===== src/rtl/membus_arbiter.sv =====
// membus_arbiter
//
// Shares one memory-bus slave port between the core's instruction-fetch port
// and its data port. One transaction is in flight at a time. When both ports
// request together, the winner is chosen round-robin (FIXED_PRIO = 0) or the
// data port always wins (FIXED_PRIO = 1).
//
// Protocol on every port: the requester raises req and holds addr/we/be/wdata
// stable until it sees a one-cycle valid pulse. If req is still high in the
// cycle after valid, that is a new transaction. An IDLE cycle always follows a
// response, so a new grant is never made in the same cycle as a response.
//
// Optional feature, enabled by defining MEMBUS_ARB_TIMEOUT_EN:
//   A response watchdog. If the slave has not answered by BUSY cycle
//   TIMEOUT_CYCLES, the granted port receives a valid pulse with read data
//   32'hDEADBEEF, err_flag sets and err_addr records the granted address.
//   Without the macro, BUSY waits indefinitely and err_flag/err_addr read 0.
//
// Parameters:
//   FIXED_PRIO     0 = round-robin, 1 = data port wins contention
//   TIMEOUT_CYCLES watchdog limit in clk cycles (2..65535), used only with
//                  the watchdog
//
// Ports:
//   clk, resn                  clock, synchronous active-low reset
//   i_req/i_addr               instruction request and address
//   i_valid/i_rdata            instruction response pulse and read data
//   d_req/d_we/d_be/d_addr/d_wdata  data request and attributes
//   d_valid/d_rdata            data response pulse and read data
//   m_req/m_we/m_be/m_addr/m_wdata  slave request and attributes
//   m_valid/m_rdata            slave response pulse and read data
//   owner                      00 none, 01 instruction, 10 data
//   err_flag/err_addr/err_clr  sticky timeout flag, address of the timed-out
//                              access, and flag clear

module membus_arbiter #(
    parameter int unsigned FIXED_PRIO     = 0,
    parameter int unsigned TIMEOUT_CYCLES = 256
) (
    input  logic        clk,
    input  logic        resn,

    input  logic        i_req,
    input  logic [31:0] i_addr,
    output logic        i_valid,
    output logic [31:0] i_rdata,

    input  logic        d_req,
    input  logic        d_we,
    input  logic [3:0]  d_be,
    input  logic [31:0] d_addr,
    input  logic [31:0] d_wdata,
    output logic        d_valid,
    output logic [31:0] d_rdata,

    output logic        m_req,
    output logic        m_we,
    output logic [3:0]  m_be,
    output logic [31:0] m_addr,
    output logic [31:0] m_wdata,
    input  logic        m_valid,
    input  logic [31:0] m_rdata,

    output logic [1:0]  owner,
    output logic        err_flag,
    output logic [31:0] err_addr,
    input  logic        err_clr
);

    typedef enum logic [1:0] {
        StIdle  = 2'b00,
        StBusyI = 2'b01,
        StBusyD = 2'b10
    } state_e;

    localparam logic [31:0] TimeoutData = 32'hDEAD_BEEF;

    state_e state_q, state_d;
    // Set when the data port won the most recent grant; reset means the
    // instruction port won last, so data wins the first contention.
    logic   last_d_q, last_d_d;
    // Watchdog expiry in the current cycle; constant 0 without the watchdog.
    logic   timeout;

    // ------------------------------------------------------------------
    // Arbitration, bus muxing and response routing
    // ------------------------------------------------------------------
    always_comb begin
        state_d  = state_q;
        last_d_d = last_d_q;

        m_req    = 1'b0;
        m_we     = 1'b0;
        m_be     = 4'b0000;
        m_addr   = 32'h0;
        m_wdata  = 32'h0;
        owner    = 2'b00;

        i_valid  = 1'b0;
        d_valid  = 1'b0;
        i_rdata  = m_rdata;
        d_rdata  = m_rdata;

        case (state_q)
            StIdle: begin
                // A response seen here is stale or stray and is dropped.
                if (i_req && d_req) begin
                    if ((FIXED_PRIO != 0) || !last_d_q) begin
                        state_d  = StBusyD;
                        last_d_d = 1'b1;
                    end else begin
                        state_d  = StBusyI;
                        last_d_d = 1'b0;
                    end
                end else if (d_req) begin
                    state_d  = StBusyD;
                    last_d_d = 1'b1;
                end else if (i_req) begin
                    state_d  = StBusyI;
                    last_d_d = 1'b0;
                end
            end

            StBusyI: begin
                // Fetches are reads; write attributes stay at zero.
                owner  = 2'b01;
                m_req  = i_req;
                m_addr = i_addr;
                if (m_valid || timeout) begin
                    i_valid = 1'b1;
                    state_d = StIdle;
                end
                if (timeout) begin
                    i_rdata = TimeoutData;
                end
            end

            StBusyD: begin
                owner   = 2'b10;
                m_req   = d_req;
                m_we    = d_we;
                m_be    = d_be;
                m_addr  = d_addr;
                m_wdata = d_wdata;
                if (m_valid || timeout) begin
                    d_valid = 1'b1;
                    state_d = StIdle;
                end
                if (timeout) begin
                    d_rdata = TimeoutData;
                end
            end

            default: begin
                state_d = StIdle;
            end
        endcase
    end

    always_ff @(posedge clk) begin
        if (!resn) begin
            state_q  <= StIdle;
            last_d_q <= 1'b0;
        end else begin
            state_q  <= state_d;
            last_d_q <= last_d_d;
        end
    end

    // ------------------------------------------------------------------
    // Response watchdog
    // ------------------------------------------------------------------
`ifdef MEMBUS_ARB_TIMEOUT_EN
    localparam logic [15:0] TimeoutLast = 16'(TIMEOUT_CYCLES - 1);

    logic [15:0] wd_cnt_q, wd_cnt_d;
    logic        err_flag_q, err_flag_d;
    logic [31:0] err_addr_q, err_addr_d;

    // Expiry needs no m_valid in the same cycle: a real response wins.
    assign timeout = (state_q != StIdle) && !m_valid && (wd_cnt_q == TimeoutLast);

    always_comb begin
        // Held at zero while idle, so each grant starts counting from zero.
        wd_cnt_d = 16'h0;
        if (state_q != StIdle) begin
            wd_cnt_d = wd_cnt_q + 16'h1;
        end

        err_flag_d = err_flag_q;
        err_addr_d = err_addr_q;
        if (timeout) begin
            // A fresh timeout outranks a clear in the same cycle.
            err_flag_d = 1'b1;
            err_addr_d = m_addr;
        end else if (err_clr) begin
            err_flag_d = 1'b0;
        end
    end

    always_ff @(posedge clk) begin
        if (!resn) begin
            wd_cnt_q   <= 16'h0;
            err_flag_q <= 1'b0;
            err_addr_q <= 32'h0;
        end else begin
            wd_cnt_q   <= wd_cnt_d;
            err_flag_q <= err_flag_d;
            err_addr_q <= err_addr_d;
        end
    end

    assign err_flag = err_flag_q;
    assign err_addr = err_addr_q;
`else
    assign timeout  = 1'b0;
    assign err_flag = 1'b0;
    assign err_addr = 32'h0;

    // Without the watchdog the clear input and the limit have no function.
    logic [16:0] unused_wd;
    assign unused_wd = {err_clr, 16'(TIMEOUT_CYCLES)};
`endif

endmodule


===== config.mk =====
export PLATFORM = ihp-sg13g2
export DESIGN_NAME = membus_arbiter
export DESIGN_NICKNAME = d
export VERILOG_FILES = /design/src/rtl/membus_arbiter.sv
export SDC_FILE = /design/constraint.sdc
export NUM_CORES = 1
export LEC_CHECK = 0
export BUFFER_PORTS_ARGS = -buffer_cell sg13g2_buf_2
export CORE_MARGIN = 20
export CORE_UTILIZATION = 29
export DETAILED_ROUTE_END_ITERATION = 7
export GPL_ROUTABILITY_DRIVEN = 0
export PLACE_DENSITY_LB_ADDON = 0.3
export SYNTH_ARGS = -nofsm -noshare
export SYNTH_HDL_FRONTEND = slang
export SYNTH_SLANG_ARGS = --single-unit

===== constraint.sdc =====
create_clock -name clk -period 1.5 [get_ports clk]
set_input_delay 0 -clock clk [delete_from_list [all_inputs] [get_ports clk]]
set_output_delay 0 -clock clk [all_outputs]
set_load 0.005 [all_outputs]

==> out/summary.json, run 1 <==
{
  "global_route.overflow_total": 0,
  "sequentialPowerShare_pct": 21.4,
  "grt.total_usage_pct": 7.46,
  "number_of_global_route_vias_before_repair": 1621,
  "hpwlAfterDp_um": 8950,
  "synth_seq_cells": 3,
  "p_switching_mw": 0.189,
  "cts_hold_buf": 0,
  "clk_transition_reported_paths_ps": 30,
  "vdd_ir_drop_max_mv": 1.37,
  "grt_max_degree": 9,
  "core_region_area_um2": 7300,
  "cell_types_with_the_largest_area_share_after_synthesis": "buf_1 (31%), a22oi_1 (17%), and2_1 (16%)",
  "criticalPathCategory": "reg2out",
  "slew_viols_final": 0,
  "yosys_most_used_dff": "dfrbpq_1",
  "power.internal_mw": 0.389,
  "post-synth-top-area-fraction_pct": 31.1,
  "global_route.usage.metal2_pct": 17.2,
  "critPathArrivalTime_ps": 1220,
  "worst-slew-pin-transition_ps": 255,
  "routed_wire_length_per_instance_um": 26.6,
  "worst_skew_pair.late_latency_ps": 150,
  "final_area_um2": 3280,
  "synth_cell_types": 17,
  "grt_busiest_layer": "Metal2",
  "switching_share_pct": 32.7,
  "critical_path_required_ps": 1500,
  "portBuffers": 179,
  "max_clock_freq_mhz": 817,
  "wl_metal4_um": 285,
  "cts_root_buf": "buf_4",
  "synth_cells": 237,
  "cts.sink_count": 3,
  "hold_path_class": "in2out",
  "initial_utilization_pct": 31.0,
  "drc_violations": 0,
  "cts-buffers-inserted": 3,
  "clkPwrFrac_pct": 17.8,
  "synth.top_cells.by_count": "buf_1 (97), and2_1 (39), a22oi_1 (35), inv_1 (35), buf_8 (9)",
  "holdWs_ps": 0.00562,
  "route.layer.metal2.wl_um": 5150,
  "post_cts.repair.setup_buffers": 0,
  "max_fanout_on_critical_path": 7,
  "dieHeight_um": 128,
  "drive_gt1_share_pct": 50.4,
  "std_cell_rows": 22,
  "globalRoutemetal3Util_pct": 12.3,
  "critical_path.startpoint_type": "flip-flop",
  "grtUsagemetal4_pct": 1.10,
  "floorplan.die_area_um2": 16500,
  "routed_via_density": 4.21,
  "taps": 0,
  "most_repeated_cell_in_the_gate_level_netlist_after_synthesis": "buf_1",
  "finClkSkew_ps": 2.26,
  "drt_pre_antenna_iters": 4,
  "maxCapViolations": 0,
  "static-leakage-power_nw": 267,
  "yosysSeqAreaShare_pct": 6.49,
  "finalSetupViolCount": 0,
  "die-width_um": 128,
  "post-route-util_pct": 44.9,
  "htreeDepth": 1,
  "total_number_of_yosys_warnings": 1,
  "final.period_utilization_pct": 81.6,
  "ios": 310,
  "fanout_violations": 0,
  "maximum_clock_path_buffer_count": 2,
  "detailroute.wirelength.metal3_um": 4270,
  "cts_tree": "built",
  "grt_antenna_before_repair": 0,
  "post-route-min-period_ps": 1220,
  "power_density_nw_per_um2": 177,
  "critPathCaptureType": "output port",
  "post-synth-top-area-cell": "buf_1",
  "timing.final.hold_violations": 0,
  "wire_length_of_the_first_global_routing_pass_um": 12900,
  "syn_avg_cell_area_um2": 9.55,
  "syn-cell-area_um2": 2260,
  "number_of_vias_in_the_routed_layout": 1536,
  "fillers": 506,
  "antenna_left": 0,
  "fin_tns_setup_ps": 0,
  "resized_gates_after_cts": 0,
  "detailedRoute.firstIterationViolations": 39,
  "grt_setup_unrepaired": "false",
  "postPlaceCellArea_um2": 3230,
  "fin_nets": 505,
  "timing.slew.headroom_pct": 89.8,
  "area_growth_pct": 44.8,
  "wirelength_um": 9710,
  "antenna_cells": 0,
  "outcome": "complete, no violations",
  "share_comb_of_total_power_pct": 60.9
}
path summary, 6_finish.rpt:
check | from | end | slack [ps] | cells after the start
max | state_q[0]$_SDFFE_PN0P_ | m_addr[16] | 280 | 6
min reg2reg | last_d_q$_SDFFE_PN0P_ | last_d_q$_SDFFE_PN0P_ | 350 | 2
min | m_rdata[9] | i_rdata[9] | 0.006 | 0
max reg2reg | state_q[0]$_SDFFE_PN0P_ | last_d_q$_SDFFE_PN0P_ | 880 | 3
through the flow:
step	worst slack, ps	instances	power, mW
2_1_floorplan	845	271	0.373
3_3_place_gp	479	361	0.471
4_1_cts	276	365	0.581
6_report	277	365	0.579
5_1_grt	166	365	0.626
3_5_place_dp	452	361	0.475
cell usage in the layout, fill, tap and decap left out:
cell / count
nor2b_1: 4
nor3_1: 2
buf_4: 3
nor2_1: 1
tielo: 33
buf_1: 19
o21ai_1: 1
buf_2: 180
nor2b_2: 1
inv_1: 36
and2_1: 39
dfrbpq_1: 3
nand2b_1: 2
a22oi_1: 35
a21oi_1: 1
tiehi: 3
nand2_1: 2
critical path, stage by stage (launching register included):
cell and delay (ps):
dfrbpq_1 250, nor2b_1 280, buf_2 180, buf_1 160
a22oi_1 90, inv_1 40, buf_2 70
cells by family after synthesis:
family	Yosys count	synth area share [%]
flip-flops	3	6.49
AO/OA/AOI/OAI	37	17.6
other	2	0.641
buffers and inverters	144	54.9
AND/OR/NAND/NOR	51	20.4
final cells by class:
class / instances / area [um^2] / area share [%]
sequential: 3 / 147 / 4.48
clock buffer: 3 / 43.5 / 1.33
multi-input combinational: 88 / 860 / 26.2
timing repair buffer: 199 / 1770 / 54.0
tie: 36 / 261 / 7.97
clock inverter: 1 / 5.44 / 0.166
inverter: 35 / 191 / 5.81
per-layer routing:
layer	vias to the layer above	part of all wire, %
Metal1	863	-
Metal2	614	53
Metal3	59	44
Metal4	0	2.9
Metal5	-	0
power groups by stage:
stage                     registers [mW]  clock network [mW]  logic [mW]
after floorplan                    0.123                   0       0.250
after global placement             0.125                   0       0.346
after detailed placement           0.125                   0       0.350
after CTS                          0.124               0.106       0.351
after global routing               0.125               0.112       0.389
final                              0.124               0.103       0.352
registers in the layout, summed over array words and instances (netlist names):
name	cells
last_d_q	1
state_q	2
No activity file was read; power rests on OpenSTA's default activity.
==> run 2, diff against run 1 <==
- CORE_UTILIZATION: 29 -> 27
- clock period: 1.5 -> 1.3 ns (I/O delays scaled with it)
==> run 2 against run 1 <==
Total power grew 17%. Via count grew 4.2%. Setup slack lost 130 ps. Count of clock-buffer cells in the layout is the same. First-iteration DRC count grew 82%. Utilization shrank 3.4 points. Sequential cell count is the same. Combinational power grew 18%. Critical path depth is the same. Clock power grew 15%. Critical endpoint is now m_addr[10]. Largest power group unchanged. Highest routed layer unchanged.
==> out/summary.json, run 2 (synthesized netlist as in run 1, its figures left out) <==
{
  "max_fanout_on_critical_path": 8,
  "number_of_global_route_vias_before_repair": 1686,
  "finClkSkew_ps": 1.19,
  "dieHeight_um": 132,
  "wl_metal4_um": 182,
  "power_density_nw_per_um2": 206,
  "clk_transition_reported_paths_ps": 30,
  "final_area_um2": 3290,
  "grt_setup_unrepaired": "false",
  "ios": 310,
  "clkPwrFrac_pct": 17.5,
  "maxCapViolations": 0,
  "grt.total_usage_pct": 7.42,
  "worst-slew-pin-transition_ps": 160,
  "commonest_cells_after_routing_fill_and_taps_aside": "buf_2 (180), and2_1 (39), inv_1 (36)",
  "static-leakage-power_nw": 306,
  "critical_path.startpoint_type": "flip-flop",
  "share_comb_of_total_power_pct": 61.4,
  "outcome": "complete, no violations",
  "wirelength_um": 9820,
  "htreeDepth": 1,
  "rrSetupSlack_ps": 680,
  "hold_path_class": "in2out",
  "area_growth_pct": 45.4,
  "power.internal_mw": 0.453,
  "global_route.overflow_total": 0,
  "fin_tns_setup_ps": 0,
  "number_of_vias_in_the_routed_layout": 1600,
  "post-route-min-period_ps": 1150,
  "cts_tree": "built",
  "largest_reg_flops": 2,
  "postPlaceCellArea_um2": 3240,
  "die-width_um": 132,
  "taps": 0,
  "criticalPathCategory": "reg2out",
  "rr_endpoint": "state_q[1]$_SDFFE_PN0P_",
  "fanout_violations": 0,
  "hpwlAfterDp_um": 8970,
  "cts_hold_buf": 0,
  "drt_pre_antenna_iters": 4,
  "top_register": "state_q",
  "worst_skew_pair.late_latency_ps": 150,
  "p_switching_mw": 0.224,
  "largest_registers": "state_q (2), last_d_q (1)",
  "slew_viols_final": 0,
  "rr_startpoint": "state_q[1]$_SDFFE_PN0P_",
  "portBuffers": 179,
  "cts.sink_count": 3,
  "route.layer.metal2.wl_um": 5320,
  "initial_utilization_pct": 28.6,
  "antenna_cells": 0,
  "cts-buffers-inserted": 3,
  "maximum_clock_path_buffer_count": 2,
  "max_clock_freq_mhz": 867,
  "critPathCaptureType": "output port",
  "drive_gt1_share_pct": 51.1,
  "core_region_area_um2": 7930,
  "antenna_left": 0,
  "sequentialPowerShare_pct": 21.1,
  "std_cell_rows": 23,
  "finalSetupViolCount": 0,
  "timing.final.hold_violations": 0,
  "detailroute.wirelength.metal3_um": 4320,
  "critical_path_required_ps": 1300,
  "vdd_ir_drop_max_mv": 1.64,
  "grt_antenna_before_repair": 0,
  "timing.slew.headroom_pct": 93.6,
  "fin_nets": 504,
  "critPathArrivalTime_ps": 1150,
  "holdWs_ps": 0.00581,
  "ff2ff_path_depth": 3,
  "grt_max_degree": 9,
  "final.period_utilization_pct": 88.7,
  "cts_root_buf": "buf_4",
  "floorplan.die_area_um2": 17300,
  "finalWorstSetupSlack_ps": 147,
  "detailedRoute.firstIterationViolations": 71,
  "setup.worst_path.start": "state_q[1]$_SDFFE_PN0P_",
  "routed_wire_length_per_instance_um": 27.0,
  "switching_share_pct": 33.0,
  "drc_violations": 0,
  "post_cts.repair.setup_buffers": 0,
  "wire_length_of_the_first_global_routing_pass_um": 13500,
  "worst_setup_path_endpoint": "m_addr[10]",
  "pre_cts_slack_ps": 281,
  "final_common_cell": "buf_2",
  "routed_via_density": 4.40
}
==> run 2: changes by cell type in the layout (fill, tap and decap cells not counted) <==
| cell | previous run | this run |
|---|---|---|
| nor2b_1 | 4 | 3 |
| buf_8 | 0 | 1 |
| buf_1 | 19 | 17 |
| nor2b_2 | 1 | 2 |
==> run 2: worst max-delay path, stage by stage (launching register included) <==
cell and delay (ps):
dfrbpq_1 260, nor2b_2 220, buf_8 120, buf_1 160, a22oi_1 110, inv_1 40, buf_2 80
==> run 2: per-layer routing <==
metal   global-route usage, %  share of wire [%]
Metal4                  0.705                1.9
Metal2                   18.1                 54
Metal5                      0                  0
Metal3                   11.8                 44
==> run 2: final cells by class <==
cell class                      instances  area, um^2
Clock inverter                          1        5.44
Multi-Input combinational cell         88         864
Timing Repair Buffer                  198        1780
Inverter                               35         191
Sequential cell                         3         147
Clock buffer                            3        43.5
Tie cell                               36         261
Fill cell                             550        4640
==> run 2: metrics by stage <==
step | total power, mW | util [%] | std cells
final | 0.678 | 41.5 | 364
after detailed placement | 0.554 | 40.8 | 360
after global placement | 0.549 | 40.8 | 360
after CTS | 0.676 | 41.4 | 364
after floorplan | 0.430 | - | 271
after global routing | 0.735 | 41.5 | 364
==> run 2: worst min path at each step <==
stage | to | from | cells past startpoint
global route | d_rdata[10] | m_rdata[10] | 0
CTS | d_rdata[4] | m_rdata[4] | 0
detailed placement | d_rdata[4] | m_rdata[4] | 0
global placement | d_rdata[4] | m_rdata[4] | 0
finish | d_rdata[4] | m_rdata[4] | 0
floorplan | d_rdata[0] | m_rdata[0] | 1
==> run 2: power by group through the flow <==
stage | clock, mW | combinational [mW] | sequential [mW]
global route | 0.132 | 0.458 | 0.144
detailed placement | 0 | 0.410 | 0.144
CTS | 0.122 | 0.411 | 0.143
finish | 0.118 | 0.416 | 0.143
floorplan | 0 | 0.289 | 0.142
global placement | 0 | 0.405 | 0.144
==> run 2: repair_timing <==
action | 4_1_cts | 5_1_grt
endpoints found under the setup margin | 0 | 2
endpoints found under the hold margin | 0 | 0
gates resized for setup | 0 | 2
==> run 3, diff against run 2 <==
--- a/config.mk
+++ b/config.mk
@@ -8,4 +8,6 @@
 export BUFFER_PORTS_ARGS = -buffer_cell sg13g2_buf_2
+export CELL_PAD_IN_SITES_DETAIL_PLACEMENT = 0
+export CELL_PAD_IN_SITES_GLOBAL_PLACEMENT = 1
 export CORE_MARGIN = 20
-export CORE_UTILIZATION = 27
+export CORE_UTILIZATION = 14
 export DETAILED_ROUTE_END_ITERATION = 7
==> constraint.sdc (replaced) <==
create_clock -name clk -period 1.3 [get_ports clk]
set_input_delay 0.195 -clock clk [delete_from_list [all_inputs] [get_ports clk]]
set_output_delay 0.195 -clock clk [all_outputs]
set_load 0.005 [all_outputs]
==> run 3 against run 2 <==
Fmax decreased by 4.9%. Routed wire length increased by 5.0%. Sequential cell count unchanged. Critical endpoint is now m_addr[8]. Largest power group unchanged. Highest routed layer unchanged.
==> out/summary.json, run 3 (synthesized netlist as in run 1, its figures left out) <==
{
  "outcome": "complete, no violations",
  "cts.sink_count": 3,
  "fillers": 1151,
  "worst_skew_pair.late_latency_ps": 150,
  "power_density_nw_per_um2": 207,
  "die-width_um": 167,
  "final.period_utilization_pct": 93.3,
  "number_of_global_route_vias_before_repair": 1659,
  "vdd_ir_drop_max_mv": 1.62,
  "maximum_clock_path_buffer_count": 2,
  "std_cell_rows": 32,
  "drc_violations": 0,
  "number_of_vias_in_the_routed_layout": 1576,
  "critPathCaptureType": "output port",
  "clk_transition_reported_paths_ps": 30,
  "floorplan.die_area_um2": 27900,
  "antenna_left": 0,
  "grt_max_degree": 9,
  "cts-buffers-inserted": 3,
  "maxCapViolations": 0,
  "wire_length_of_the_first_global_routing_pass_um": 14000,
  "drive_gt1_share_pct": 53.4,
  "cts_root_buf": "buf_4",
  "routed_via_density": 4.29,
  "wirelength_um": 10300,
  "largest_reg_flops": 2,
  "cts_tree": "built",
  "cts_hold_buf": 0,
  "grt.total_usage_pct": 4.67,
  "htreeDepth": 1,
  "largest_registers": "state_q (2), last_d_q (1)",
  "taps": 0,
  "core_region_area_um2": 15300,
  "critPathArrivalTime_ps": 1020,
  "fanout_violations": 0,
  "commonest_cells_after_routing_fill_and_taps_aside": "buf_2 (188), and2_1 (39), inv_1 (36)",
  "fin_tns_setup_ps": 0,
  "routed_wire_length_per_instance_um": 28.1,
  "fin_nets": 507,
  "critical_path.startpoint_type": "flip-flop",
  "final_common_cell": "buf_2",
  "antenna_cells": 0,
  "max_fanout_on_critical_path": 8,
  "detailedRoute.firstIterationViolations": 77,
  "timing.final.hold_violations": 0,
  "finalSetupViolCount": 0,
  "dieHeight_um": 167,
  "grt_setup_unrepaired": "false",
  "top_register": "state_q",
  "portBuffers": 179,
  "worst-slew-pin-transition_ps": 131,
  "global_route.overflow_total": 0,
  "max_clock_freq_mhz": 825,
  "finClkSkew_ps": 2.16,
  "critical_path_required_ps": 1110,
  "timing.slew.headroom_pct": 94.8,
  "post-route-min-period_ps": 1210,
  "static-leakage-power_nw": 762,
  "grt_antenna_before_repair": 0,
  "hpwlAfterDp_um": 9420,
  "hold_path_class": "in2reg",
  "ios": 310,
  "slew_viols_final": 0,
  "power_mw": 0.690,
  "criticalPathCategory": "reg2out",
  "initial_utilization_pct": 14.8,
  "drt_pre_antenna_iters": 4,
  "area_growth_pct": 47.5
}
## run 3: path summary, 6_finish.rpt
path	startpoint	endpoint	cells after the start	slack, ps
worst max-delay path	state_q[1]$_SDFFE_PN0P_	m_addr[8]	6	90
worst min register to register	state_q[1]$_SDFFE_PN0P_	state_q[0]$_SDFFE_PN0P_	1	310
worst max register to register	state_q[0]$_SDFFE_PN0P_	last_d_q$_SDFFE_PN0P_	3	680
worst min-delay path	resn	last_d_q$_SDFFE_PN0P_	3	230
## run 3: layout make-up
class                   instances  area [um^2]  area share (%)
repair buffers                201         1830            54.8
multi-input cells              88          860            25.7
tie cells                      36          261            7.82
inverters                      35          191            5.70
flip-flops and latches          3          149            4.45
clock buffers                   3         43.5            1.30
clock inverters                 1         5.44           0.163
## run 3: per-stage QoR
step                      instances  util, %  hold slack, ps  instance area [um^2]  setup WS (ps)
after global placement          363     21.2             328                  3250            127
after CTS                       367     21.6             237                  3310           6.23
final                           367     21.8             233                  3340           87.4
after floorplan                 271        -             298                  2510            450
after detailed placement        363     21.2             335                  3250            128
after global routing            367     21.8             242                  3340           1.09
## run 3: layer usage
layer   global-route usage, %  up-vias  wire length (um)
Metal5                      0        -                 0
Metal4                  0.192        0                62
Metal3                   7.36       26              4450
Metal2                   11.7      682              5800
Metal1                      -      868                 -
## run 3: what timing repair did
item	in CTS	in global routing
endpoints found under the setup margin	33	63
gates resized for setup	5	8
endpoints found under the hold margin	0	0
setup buffers	0	0
## run 3: power breakdown
group          switching (mW)  internal [mW]  total [mW]
Sequential            0.00775          0.136       0.144
Clock                  0.0316         0.0859       0.118
Combinational           0.187          0.241       0.428
Total                   0.226          0.463       0.690
## run 3: critical path: stages (launching register included)
cell and delay [ps]:
dfrbpq_2 220, nor2b_2 170, buf_4 150, buf_2 120, a22oi_1 80, inv_1 40, buf_2 70
